`config.mk`:
```
export PLATFORM = asap7
export DESIGN_NAME = adj_control
export DESIGN_NICKNAME = d
export VERILOG_FILES = /design/src/rtl/adj_control.sv
export SDC_FILE = /design/constraint.sdc
export NUM_CORES = 1
export LEC_CHECK = 0
export ABC_AREA = 0
export BUFFER_PORTS_ARGS = -buffer_cell BUFx4_ASAP7_75t_R
export CORE_ASPECT_RATIO = 1.1
export CORE_MARGIN = 1.2
export CORE_UTILIZATION = 35
export CORNER = BC
export DETAILED_ROUTE_END_ITERATION = 10
export GPL_ROUTABILITY_DRIVEN = 0
export PLACE_DENSITY = 0.65
export SKIP_CTS_REPAIR_TIMING = 1
export SYNTH_ARGS = -nofsm -noshare
export SYNTH_HDL_FRONTEND = slang
export SYNTH_SLANG_ARGS = --single-unit
```
`constraint.sdc`:
```
# times in ps, capacitances in fF
create_clock -name clk -period 380 [get_ports clk]
set_input_delay 0 -clock clk [delete_from_list [all_inputs] [get_ports clk]]
set_output_delay 0 -clock clk [all_outputs]
set_load 5 [all_outputs]
```
`src/rtl/adj_control.sv`:
```
// adj_control: raster-derived enables plus a multi-channel debounced level-adjust engine.
// Define AUTOREPEAT_EN to enable hold-to-auto-repeat of the inc/dec keys.
module adj_control #(
  parameter int H_ACTIVE    = 640,
  parameter int V_ACTIVE    = 480,
  parameter int SHIFT_X     = 781,
  parameter int SHIFT_Y_MAX = 528,
  parameter int CNT_W       = 13,
  parameter int NUM_ADJ     = 4,
  parameter int LVL_W       = 8,
  parameter int LVL_LIM     = 127,
  parameter int STEP        = 4,
  parameter int DEB_CYC     = 16,
  parameter int REPEAT_DLY  = 25000000,
  parameter int REPEAT_RATE = 5000000
) (
  input  logic                       clk,
  input  logic                       rst,
  input  logic [9:0]                 SW,
  input  logic [3:0]                 KEY,
  input  logic [CNT_W-1:0]           row,
  input  logic [CNT_W-1:0]           col,
  input  logic [CNT_W-1:0]           x_count,
  input  logic [CNT_W-1:0]           y_count,
  output logic                       frame_en,
  output logic                       wr_en,
  output logic                       shift_en,
  output logic                       sel_valid,
  output logic [NUM_ADJ-1:0]         inc_pulse,
  output logic [NUM_ADJ-1:0]         dec_pulse,
  output logic [NUM_ADJ*LVL_W-1:0]   level_out
);

  localparam int IDX_W = (NUM_ADJ > 1) ? $clog2(NUM_ADJ) : 1;
  localparam int DEB_W = (DEB_CYC > 1) ? $clog2(DEB_CYC) : 1;
  localparam int RPT_W = 32;
`ifdef AUTOREPEAT_EN
  localparam bit AR_EN = 1'b1;
`else
  localparam bit AR_EN = 1'b0;
`endif

  typedef enum logic [1:0] {IDLE, HOLD, REPEAT} state_e;

  logic unused_in;
  assign unused_in = ^{SW, KEY[3]};

  // Raster-derived enables
  logic match_d, match_q, frame_en_d, frame_en_q;
  logic wr_en_d, wr_en_q, shift_en_d, shift_en_q;

  always_comb begin
    match_d    = (row == CNT_W'(V_ACTIVE)) && (col == CNT_W'(H_ACTIVE));
    frame_en_d = match_d && !match_q;
    wr_en_d    = col < CNT_W'(H_ACTIVE);
    shift_en_d = (x_count == CNT_W'(SHIFT_X)) && (y_count < CNT_W'(SHIFT_Y_MAX));
  end

  // Key synchroniser and debounce (keys 0..2, active-high after inversion)
  logic [2:0]            sync1_q, sync2_q, pressed;
  logic [2:0]            deb_d, deb_q;
  logic [2:0][DEB_W-1:0] deb_cnt_d, deb_cnt_q;

  always_comb begin
    pressed   = ~sync2_q;
    deb_d     = deb_q;
    deb_cnt_d = '0;
    for (int unsigned k = 0; k < 3; k++) begin
      if (pressed[k] != deb_q[k]) begin
        if (deb_cnt_q[k] == DEB_W'(DEB_CYC - 1)) deb_d[k] = pressed[k];
        else deb_cnt_d[k] = deb_cnt_q[k] + 1'b1;
      end
    end
  end

  // Channel selection
  logic [3:0]       sel_cnt;
  logic [IDX_W-1:0] sel_idx_d, sel_idx_q;
  logic             sel_valid_d, sel_valid_q;

  always_comb begin
    sel_cnt   = '0;
    sel_idx_d = '0;
    for (int unsigned i = 0; i < NUM_ADJ; i++) begin
      if (SW[i+1]) begin
        sel_cnt   = sel_cnt + 1'b1;
        sel_idx_d = IDX_W'(i);
      end
    end
    sel_valid_d = (sel_cnt == 4'd1);
  end

  // Adjust FSM
  state_e           state_d, state_q;
  logic [RPT_W-1:0] rpt_cnt_d, rpt_cnt_q;
  logic [IDX_W-1:0] hold_idx_d, hold_idx_q;
  logic             dir_dec_d, dir_dec_q;
  logic             clr_prev_q;
  logic             inc_k, dec_k, both_k, held_k, sel_lost, ev, clr_now;

  always_comb begin
    state_d    = state_q;
    rpt_cnt_d  = rpt_cnt_q;
    hold_idx_d = hold_idx_q;
    dir_dec_d  = dir_dec_q;
    ev         = 1'b0;
    inc_k      = deb_q[0];
    dec_k      = deb_q[1];
    both_k     = inc_k && dec_k;
    held_k     = dir_dec_q ? dec_k : inc_k;
    sel_lost   = !sel_valid_q || (sel_idx_q != hold_idx_q);
    clr_now    = deb_q[2] && !clr_prev_q && sel_valid_q;
    case (state_q)
      IDLE: begin
        if ((inc_k ^ dec_k) && sel_valid_q) begin
          ev         = 1'b1;
          rpt_cnt_d  = '0;
          hold_idx_d = sel_idx_q;
          dir_dec_d  = dec_k;
          state_d    = HOLD;
        end
      end
      HOLD: begin
        if (!held_k || both_k || sel_lost) begin
          state_d   = IDLE;
          rpt_cnt_d = '0;
        end else if (AR_EN) begin
          if (rpt_cnt_q == RPT_W'(REPEAT_DLY - 1)) begin
            ev        = 1'b1;
            rpt_cnt_d = '0;
            state_d   = REPEAT;
          end else begin
            rpt_cnt_d = rpt_cnt_q + 1'b1;
          end
        end
      end
      REPEAT: begin
        if (!held_k || both_k || sel_lost) begin
          state_d   = IDLE;
          rpt_cnt_d = '0;
        end else if (rpt_cnt_q == RPT_W'(REPEAT_RATE - 1)) begin
          ev        = 1'b1;
          rpt_cnt_d = '0;
        end else begin
          rpt_cnt_d = rpt_cnt_q + 1'b1;
        end
      end
      default: state_d = IDLE;
    endcase
  end

  function automatic logic signed [LVL_W-1:0] step_sat(input logic signed [LVL_W-1:0] cur,
                                                       input logic dn);
    logic signed [LVL_W:0] ext, stp, lim;
    ext = {cur[LVL_W-1], cur};
    stp = (LVL_W+1)'(STEP);
    lim = (LVL_W+1)'(LVL_LIM);
    ext = dn ? ext - stp : ext + stp;
    if (ext > lim) ext = lim;
    else if (ext < -lim) ext = -lim;
    return ext[LVL_W-1:0];
  endfunction

  // Working levels; a clear wins over a same-cycle event, which is then dropped
  logic signed [LVL_W-1:0] level_d [NUM_ADJ];
  logic signed [LVL_W-1:0] level_q [NUM_ADJ];
  logic signed [LVL_W-1:0] lvl_out_d [NUM_ADJ];
  logic signed [LVL_W-1:0] lvl_out_q [NUM_ADJ];
  logic [NUM_ADJ-1:0]      inc_pulse_d, inc_pulse_q, dec_pulse_d, dec_pulse_q;

  always_comb begin
    inc_pulse_d = '0;
    dec_pulse_d = '0;
    for (int unsigned i = 0; i < NUM_ADJ; i++) begin
      level_d[i]   = level_q[i];
      lvl_out_d[i] = frame_en_q ? level_q[i] : lvl_out_q[i];
    end
    if (clr_now) begin
      level_d[sel_idx_q] = '0;
    end else if (ev) begin
      if (dir_dec_d) dec_pulse_d[sel_idx_q] = 1'b1;
      else inc_pulse_d[sel_idx_q] = 1'b1;
      level_d[sel_idx_q] = step_sat(level_q[sel_idx_q], dir_dec_d);
    end
  end

  always_comb begin
    level_out = '0;
    for (int unsigned i = 0; i < NUM_ADJ; i++) level_out[i*LVL_W +: LVL_W] = lvl_out_q[i];
  end

  assign frame_en  = frame_en_q;
  assign wr_en     = wr_en_q;
  assign shift_en  = shift_en_q;
  assign sel_valid = sel_valid_q;
  assign inc_pulse = inc_pulse_q;
  assign dec_pulse = dec_pulse_q;

  always_ff @(posedge clk) begin
    if (rst) begin
      match_q     <= 1'b0;
      frame_en_q  <= 1'b0;
      wr_en_q     <= 1'b0;
      shift_en_q  <= 1'b0;
      sync1_q     <= '1;
      sync2_q     <= '1;
      deb_q       <= '0;
      deb_cnt_q   <= '0;
      sel_idx_q   <= '0;
      sel_valid_q <= 1'b0;
      state_q     <= IDLE;
      rpt_cnt_q   <= '0;
      hold_idx_q  <= '0;
      dir_dec_q   <= 1'b0;
      clr_prev_q  <= 1'b0;
      inc_pulse_q <= '0;
      dec_pulse_q <= '0;
      for (int unsigned i = 0; i < NUM_ADJ; i++) begin
        level_q[i]   <= '0;
        lvl_out_q[i] <= '0;
      end
    end else begin
      match_q     <= match_d;
      frame_en_q  <= frame_en_d;
      wr_en_q     <= wr_en_d;
      shift_en_q  <= shift_en_d;
      sync1_q     <= KEY[2:0];
      sync2_q     <= sync1_q;
      deb_q       <= deb_d;
      deb_cnt_q   <= deb_cnt_d;
      sel_idx_q   <= sel_idx_d;
      sel_valid_q <= sel_valid_d;
      state_q     <= state_d;
      rpt_cnt_q   <= rpt_cnt_d;
      hold_idx_q  <= hold_idx_d;
      dir_dec_q   <= dir_dec_d;
      clr_prev_q  <= deb_q[2];
      inc_pulse_q <= inc_pulse_d;
      dec_pulse_q <= dec_pulse_d;
      for (int unsigned i = 0; i < NUM_ADJ; i++) begin
        level_q[i]   <= level_d[i];
        lvl_out_q[i] <= lvl_out_d[i];
      end
    end
  end

endmodule

```
==> results of run 1 <==
## kinds of logic (layout without fill, tap and decap cells)
kind of cell | after synthesis | after routing | share of synthesized area [%]
AND/OR/NAND/NOR | 202 | 202 | 23.6
AO/OA/AOI/OAI | 160 | 160 | 25.8
buffers and inverters | 113 | 258 | 8.34
flip-flops | 105 | 105 | 39.2
XOR/XNOR | 14 | 14 | 2.87
adder cells (fa/ha/maj) | 1 | 1 | 0.261
## metal layers
metal	vias to the layer above	GRT usage, %	share of wire (%)
M1	2332	-	-
M2	3106	14.5	38
M3	278	14.0	50
M4	92	2.12	6.8
M5	0	2.36	5.3
M6	0	0	0
M7	-	0	0
## power groups by stage
stage                     combinational [mW]  clock, mW  sequential [mW]
after floorplan                       0.0608          0            0.435
after global placement                0.0843          0            0.435
after detailed placement              0.0853          0            0.435
after CTS                             0.0855      0.282            0.418
after global routing                   0.100      0.295            0.419
final                                 0.0964      0.279            0.418
## sequential cells by signal, indices dropped and copies added (netlist names), 2 cells and up
signal,flops
hold_idx_q,2
sync1_q,3
inc_pulse,4
level_q,32
deb_cnt_q,12
lvl_out_q,32
dec_pulse,4
sel_idx_q,2
deb_q,3
sync2_q,3
## how the worst max path moves through the flow
stage / startpoint / endpoint / slack (ps) / cells past startpoint
finish: sel_idx_q[0] / level_q[1][1] / 32 / 9
global route: sel_idx_q[0] / level_q[2][1] / 20 / 9
CTS: sel_idx_q[0] / level_q[2][1] / 35 / 9
detailed placement: sel_idx_q[0] / level_q[2][1] / 34 / 9
global placement: sel_idx_q[0] / level_q[2][1] / 36 / 9
floorplan: sel_idx_q[1] / level_q[0][2] / 48 / 14
## cell usage in the layout, fill, tap and decap left out, types with 12 or more instances in the layout
master    count
BUFx4       109
DFFHQNx1    105
INVx1        73
NAND2x1      59
BUFx2        52
OA211x2      43
AND3x1       31
AO21x1       27
AND2x2       23
NOR2x1       23
OR3x1        20
AOI21x1      17
OA21x2       17
OR2x2        15
OR4x1        12
OAI22x1      12
## area by class of cell
cell class	instances	area (µm²)	share of cell area (%)
multi-input combinational	377	41.0	42.6
sequential	105	30.6	31.8
timing repair buffer	164	15.1	15.7
inverter	78	3.51	3.65
tap	114	3.32	3.45
clock buffer	12	1.71	1.77
clock inverter	4	1.06	1.11
## critical path: cells and delay by family (launching register included)
| family | cells | cell delay, ps |
|---|---|---|
| AO/OA/AOI/OAI | 5 | 166 |
| buffers and inverters | 2 | 47 |
| flip-flops | 1 | 67 |
| AND/OR/NAND/NOR | 2 | 64 |
## metrics by stage
stage	hold WS [ps]	area [µm²]
global route	4.31	96.3
detailed placement	18.3	89.8
floorplan	0.121	78.1
finish	5.97	96.3
global placement	18.2	89.8
CTS	-38.8	92.5
==> results by group, run 1 <==
Outcome
  – Status: finished, final reports clean

CTS
  – Worst-path clk slew: around 24 ps
  – CTS tree: built
  – Clock root cell: BUFx4
  – H-tree level count: 3
  – Clock Latency Late Sink: slightly above 50 ps
  – Inserted Clock Buffers: 9
  – Max Root-Sink Buffers: 2
  – Clk sinks: approximately 110

Yosys
  – Yosys top cell by area: DFFHQNx1
  – Post-synthesis sequential area ratio: between 30% and 40%
  – Register bit total from synthesis: approximately 110
  – Cell area after synthesis: around 78 µm²
  – Top-area cell type share of the netlist area: 39.2%
  – Top cells by count, synth: DFFHQNx1, INVx1, NAND2x1
  – Synth Net Count: 664
  – Most frequent cell after synthesis: DFFHQNx1
  – Ys flop type: DFFHQNx1
  – Synth area leaders: DFFHQNx1, NAND2x1, OA211x2
  – Syn avg cell area: between 0.1 and 0.15 µm²
  – Synthesis warning total: 1
  – Share of flip-flops with an asynchronous set or reset: 0%
  – Synth Instances: slightly below 600
  – Synth cell types: 38

STA
  – Final period util: 91.6%
  – Final Max Slew Viols: 0
  – Final setup vio count: 0
  – Final Hold Viols: 0
  – Worst-Margin Slew: between 100 and 150 ps
  – Rel. slew slack: 63.0%
  – Max Clk Rate: ~2900 MHz
  – Fin Setup TNS: 0 ps
  – Worst Slack Setup Final: between 30 and 40 ps
  – RSZ-0062 raised after global routing: false
  – Setup Skew: 4.24 ps
  – Final min period: 348 ps

Pwr
  – Switching pwr: between 0.2 and 0.25 mW
  – Max VDD drop: 2810 µV
  – Power per cell area: between 8000 and 9000 nW/µm²
  – Switching portion of total power: 25.5%
  – Leak pwr: ~63 nW
  – Comb power frac: about an eighth
  – Power share of the clock group: approximately a third
  – Int Power: 0.591 mW
  – Reg power frac: 52.7%
  – Overall power: about 0.79 mW

Drt
  – Via count: roughly 5,800
  – WL final: ~1800 µm
  – Wire length on M2: roughly 660 µm
  – Wirelength per Cell: 2.05 µm
  – Starting DRT DRC Count: 137
  – Drt pass-1 iters: 3
  – Post-DRT Antenna Nets: 0
  – M4 Routed Length: between 100 and 150 µm
  – Detail-routed via count per cell: 6.80
  – M3 Wirelength: approximately 880 µm
  – DRC: 0

Worst setup path
  – Req. time, crit path: between 400 and 500 ps
  – Critical-path cell list: INVx2 > BUFx3 > OA211x2 > AO21x2 > OR5x1 > NAND3x1 > AOI211x1 > AO21x1 > OA21x2
  – Worst setup EP type: flop
  – R2r endpoint: level_q[1][1]
  – WS Path Type: reg2reg
  – Data arrival, critical path: 398 ps
  – Crit path max fanout: 12
  – Reg2Reg Setup Slack: 32 ps
  – Critical path's slowest cell: DFFHQNx1
  – R2R cell count: 9
  – FF-to-FF Start: sel_idx_q[0]
  – CP startpoint kind: flop
  – CP peak stage delay: between 60 and 70 ps

Place
  – Placed instance count: ~800
  – I/O Buffers: 100
  – Hpwl dp: roughly 1300 µm
  – Dpl ws: around 34 ps

Cells and area
  – Area delta synth->final: 23.3%
  – Fillers: ~1,100
  – Ant. Diodes: 0
  – Nets: 804
  – Share of cells above drive strength 1: a little over two fifths
  – Post-layout util: approximately 44%
  – Final std cells w/o fill: about 850

Die
  – Die area: around 300 µm²
  – IO Count: roughly 110
  – Die extent in y: ~18 µm
  – Site Rows: 57
  – Overall die width: roughly 17 µm
  – Core region area: around 220 µm²
  – Initial Utilization: between 30% and 40%

Worst hold path
  – Hold Crit Start: SW[2]
  – Worst hold path type: in2reg
  – Hold-critical path endpoint: sel_valid
  – Worst Hold Path Cells: 6

Global route
  – GR Util All Layers: under 10%
  – First-pass GRT wire length: 2630 µm
  – Vias in the first global route: approximately 5,400
  – Largest net degree at the start of global routing: 50
  – GRT Residual Overflow: 0

Run
  – Max cap viols: 0
No activity file was read; power rests on OpenSTA's default activity.
==> inputs of run 2 (changes only) <==
- PLACE_DENSITY: 0.65 -> 0.67
- clock period: 380 -> 305 ps (I/O delays scaled with it)
==> run 2 against run 1 <==
The run now ends with negative setup slack unresolved. Combinational power grew 41%. Global-route usage grew 0.075 points. Clock-buffer cell count shrank 1. Clock power grew 30%. Critical endpoint is now level_q[0][2]. Largest cell class unchanged.
==> results by group, run 2 (synthesized netlist as in run 1, its figures left out) <==
Global route
  – Largest net degree at the start of global routing: 48 (-4.0%)
  – GR M3 Demand/Resource: 13.8% (-0.21 points)
  – M4 Use GR: 1.93% (-0.19 points)
  – First-pass GRT wire length: 2670 µm (+1.6%)
  – Vias in the first global route: 5,435 (+1.4%)
  – GRT Residual Overflow: 0 (unchanged)
  – GR peak layer: M2
  – GR Util All Layers: 6.85% (+0.075 points)
  – M2 Track Usage GR: 14.9% (+0.42 points)

Drt
  – DRC: 0 (unchanged)
  – Wirelength per Cell: 1.99 µm (-2.9%)
  – WL final: 1790 µm (+2.2%)
  – Detail-routed via count per cell: 6.72 (-1.2%)
  – Drt pass-1 iters: 4 (+1)
  – Starting DRT DRC Count: 108 (-21%)
  – M3 Wirelength: 875 µm (-0.34%)
  – M4 Routed Length: 143 µm (+20%)
  – Wire length on M2: 672 µm (+1.5%)
  – Via count: 6,043 (+4.0%)
  – Post-DRT Antenna Nets: 0 (unchanged)

Place
  – Hpwl dp: 1370 µm (+3.3%)
  – I/O Buffers: 100 (unchanged)
  – Dpl ws: -0.770 ps (-34.8 ps)

STA
  – Final Hold Viols: 0 (unchanged)
  – Worst-Margin Slew: 106 ps (-12.2 ps)
  – Final period util: 101% (+9.2 points)
  – Final Max Slew Viols: 0 (unchanged)
  – Max Clk Rate: 3250 MHz (+13%)
  – Rel. slew slack: 66.8% (+3.8 points)
  – Final setup vio count: 4 (+4)
  – RSZ-0062 raised after global routing: true
  – Worst Slack Setup Final: -2.27 ps (-34.4 ps)
  – Fin Setup TNS: -5.05 ps (-5.05 ps)
  – Final min period: 307 ps (-40.6 ps)
  – Setup Skew: 4.30 ps (+0.0650 ps)
  – Final Hold Slack: 5.16 ps (-0.811 ps)

Cells and area
  – Most frequent cells in the layout: BUFx4, DFFHQNx1, INVx1
  – Ant. Diodes: 0 (unchanged)
  – Most common cell after layout, fill and taps aside: BUFx4
  – Area delta synth->final: 29.0%
  – Nets: 849 (+5.6%)
  – Largest regs: level_q x32, lvl_out_q x32, deb_cnt_q x12
  – Share of cells above drive strength 1: 46.0% (+4.1 points)
  – Post-layout util: 46.1% (+2.0 points)

Outcome
  – Status: finished, violations left
  – Failing checks: negative setup slack

Worst setup path
  – CP startpoint kind: flop
  – Req. time, crit path: 343 ps (-87 ps)
  – Worst setup EP type: flop
  – WS Path Type: reg2reg
  – Data arrival, critical path: 345 ps (-52 ps)
  – Crit path max fanout: 7 (-5)

CTS
  – Inserted Clock Buffers: 9 (unchanged)
  – Clock root cell: BUFx4
  – Max Root-Sink Buffers: 2 (unchanged)
  – Clk sinks: 105 (unchanged)
  – CTS tree: built
  – H-tree level count: 3 (unchanged)
  – Worst-path clk slew: 23 ps (about the same)
  – Clock Latency Late Sink: 52 ps (about the same)

Die
  – IO Count: 112 (unchanged)
  – Initial Utilization: 35.7% (unchanged)
  – Site Rows: 57 (unchanged)
  – Die area: 301 µm² (unchanged)
  – Die extent in y: 18.1 µm (unchanged)
  – Overall die width: 16.6 µm (unchanged)
  – Core region area: 219 µm² (unchanged)

Pwr
  – Leak pwr: 69.4 nW (+10%)
  – Max VDD drop: 3750 µV (+33%)
  – Power per cell area: 10,100 nW/µm² (+23%)

Worst hold path
  – Worst hold path type: in2reg

Run
  – Max cap viols: 0 (unchanged)
==> run 2: routing by layer <==
metal  vias to the layer above  part of all wire [%]
M6                           0                     0
M2                        3168                    37
M4                         104                   8.0
M5                           0                   5.6
M3                         349                    49
M1                        2422                     -
M7                           -                     0
==> run 2: final timing paths <==
path	start	to	slack, ps	depth (start not counted)
hold reg to reg	sync1_q[0]	sync2_q[0]	29	1
hold / removal	y_count[9]	shift_en	5	6
setup / recovery	sel_idx_q[1]	level_q[0][2]	-2	11
setup reg to reg	sel_idx_q[1]	level_q[0][2]	-2	11
==> run 2: critical path, stage by stage (launching register included) <==
cell	delay, ps
DFFHQNx2	62
AND2x4	23
AO211x2	20
NAND2x2	13
FAx1	22
INVx1	16
OA21x2	18
AO22x2	17
XNOR2x2	26
AO32x1	26
AO221x2	34
OAI22x1	13
==> run 2: layout make-up <==
cell class,count,area (µm²)
Sequential cell,105,30.6
Multi-Input combinational cell,377,41.4
Clock buffer,11,1.79
Timing Repair Buffer,209,19.2
Fill cell,1061,118
Clock inverter,5,0.889
Inverter,78,3.54
Tap cell,114,3.32
==> run 2: power breakdown <==
part | switching [mW] | internal [mW] | total [mW]
combinational | 0.0618 | 0.0742 | 0.136
sequential | 0.00333 | 0.517 | 0.521
clock | 0.191 | 0.171 | 0.362
total | 0.256 | 0.762 | 1.02
==> run 2: metrics by stage <==
step / instance area, µm² / std cells / power (mW)
final: 101 / 899 / 1.02
after global routing: 101 / 899 / 1.04
after CTS: 95.2 / 833 / 1.00
after detailed placement: 92.5 / 817 / 0.656
after global placement: 92.5 / 817 / 0.655
after floorplan: 78.1 / 595 / 0.617
==> inputs of run 3 (changes only) <==
- PLACE_DENSITY: 0.67 -> 0.65
- clock period: 305 -> 340 ps (I/O delays scaled with it)
==> run 3 against run 2 <==
The run now ends clean. Critical path depth fell by 2. Final cell count fell by 4.2%. Maximum frequency fell by 7.1%. Combinational power fell by 20%. Clock-buffer cell count fell by 1. Critical endpoint is now level_q[0][3]. Largest cell class unchanged.
==> results by group, run 3 (synthesized netlist as in run 1, its figures left out) <==
CTS
  – Worst-path clk slew: 26 ps (+3 ps)
  – Inserted Clock Buffers: 9 (unchanged)
  – Max Root-Sink Buffers: 2 (unchanged)
  – CTS tree: built
  – Clk sinks: 105 (unchanged)
  – Clock root cell: BUFx4
  – Clock Latency Late Sink: 53 ps (about the same)
  – H-tree level count: 3 (unchanged)

STA
  – Setup Skew: 4.23 ps (-0.0758 ps)
  – Final Max Slew Viols: 0 (unchanged)
  – Rel. slew slack: 63.5% (-3.4 points)
  – Max Clk Rate: 3020 MHz (-7.1%)
  – Fin Setup TNS: 0 ps (+5.05 ps)
  – Final setup vio count: 0 (-4)
  – Worst-Margin Slew: 117 ps (+10.8 ps)
  – RSZ-0062 raised after global routing: false
  – Final period util: 97.3% (-3.4 points)
  – Final Hold Viols: 0 (unchanged)
  – Final min period: 331 ps (+23.6 ps)

Place
  – Hpwl dp: 1330 µm (-3.2%)
  – I/O Buffers: 100 (unchanged)

Worst setup path
  – Crit path max fanout: 23 (+16)
  – CP top delay family: compound AO/OA/AOI/OAI gates
  – Critical path's slowest cell: DFFHQNx1
  – Req. time, crit path: 380 ps (+37 ps)
  – CP startpoint kind: flop
  – Worst setup EP type: flop
  – Buffers and inverters on the worst path: 1 (unchanged)
  – CP peak stage delay: 56 ps (-6 ps)
  – WS Path Type: reg2reg
  – Data arrival, critical path: 371 ps (+25 ps)
  – Critical-path cell list: BUFx3 > AND2x2 > AO211x2 > NAND2x1 > OR5x1 > AO21x2 > AO32x1 > AO221x1 > OAI22x1

Global route
  – First-pass GRT wire length: 2620 µm (-2.0%)
  – GR Util All Layers: 6.69% (-0.15 points)
  – Largest net degree at the start of global routing: 37 (-23%)
  – GRT Residual Overflow: 0 (unchanged)
  – Vias in the first global route: 5,390 (-0.83%)

Cells and area
  – Area delta synth->final: 24.0%
  – Share of cells above drive strength 1: 42.4% (-3.6 points)
  – Ant. Diodes: 0 (unchanged)
  – Most frequent cells in the layout: BUFx4, DFFHQNx1, INVx1
  – Largest regs: level_q x32, lvl_out_q x32, deb_cnt_q x12
  – Nets: 811 (-4.5%)
  – Most common cell after layout, fill and taps aside: BUFx4

Pwr
  – Power per cell area: 9270 nW/µm² (-8.3%)
  – Leak pwr: 63.8 nW (-8.0%)
  – Overall power: 0.898 mW (-12%)
  – Max VDD drop: 2990 µV (-20%)

Drt
  – Starting DRT DRC Count: 105 (-2.8%)
  – Detail-routed via count per cell: 6.82 (+1.4%)
  – Via count: 5,870 (-2.9%)
  – Wirelength per Cell: 2.00 µm (+0.34%)
  – Post-DRT Antenna Nets: 0 (unchanged)
  – Drt pass-1 iters: 4 (unchanged)
  – WL final: 1720 µm (-3.9%)
  – DRC: 0 (unchanged)

Run
  – Max cap viols: 0 (unchanged)

Die
  – Site Rows: 57 (unchanged)
  – Die extent in y: 18.1 µm (unchanged)
  – Core region area: 219 µm² (unchanged)
  – Overall die width: 16.6 µm (unchanged)
  – IO Count: 112 (unchanged)
  – Initial Utilization: 35.7% (unchanged)
  – Die area: 301 µm² (unchanged)

Outcome
  – Status: finished, final reports clean

Worst hold path
  – Worst hold path type: in2reg
[run 3: cell types whose count changed in the layout (fill, tap and decap cells not counted), moves of 2 or more]
cell	before	now
BUFx3	53	18
AND2x2	19	23
AND2x4	4	0
BUFx6f	3	0
INVx3	3	0
AO221x1	1	3
AO221x2	2	0
INVx8	0	2
NAND2x1	57	59
NAND2x2	2	0
[run 3: worst paths after layout]
path	to	cells after the start	from	slack, ps
min reg2reg	sync2_q[2]	1	sync1_q[2]	29
min	wr_en	6	col[12]	5
max reg2reg	level_q[0][3]	9	sel_idx_q[1]	9
max	level_q[0][3]	9	sel_idx_q[1]	9
[run 3: final cells by class]
type / instances / area (µm²)
Clock inverter: 6 / 1.41
Clock buffer: 10 / 1.36
Timing Repair Buffer: 171 / 15.6
Tap cell: 114 / 3.32
Fill cell: 1082 / 122
Multi-Input combinational cell: 377 / 41.0
Sequential cell: 105 / 30.6
Inverter: 78 / 3.51
[run 3: where the power goes]
part	internal [mW]	total, mW	switching, mW
clock network	0.127	0.322	0.195
registers	0.464	0.467	0.00306
logic	0.0564	0.109	0.0522
total	0.647	0.898	0.250
[run 3: worst min-delay path, delay by kind of cell]
| family | cells | cell delay (ps) |
|---|---|---|
| buf+inv | 4 | 51 |
| simple gates | 2 | 19 |
[run 3: layer usage]
metal  routed length (µm)  part of all wire [%]  GRT usage, %
M2                    659                    38          14.6
M3                    862                    50          13.7
M4                    111                   6.4          1.88
M5                     89                   5.2          2.40
M6                      0                     0             0
M7                      0                     0             0
[run 3: per-stage QoR]
step | std cells | utilization [%] | instance area, µm² | worst slack (ps) | hold slack, ps
floorplan | 595 | - | 78.1 | 7.53 | 0.121
global placement | 792 | 41.3 | 90.2 | 20.1 | 18.3
detailed placement | 792 | 41.3 | 90.2 | 14.7 | 18.3
CTS | 808 | 42.5 | 93.0 | 12.3 | -41.0
global route | 861 | 44.3 | 96.9 | 3.78 | 2.19
finish | 861 | 44.3 | 96.9 | 9.16 | 4.89
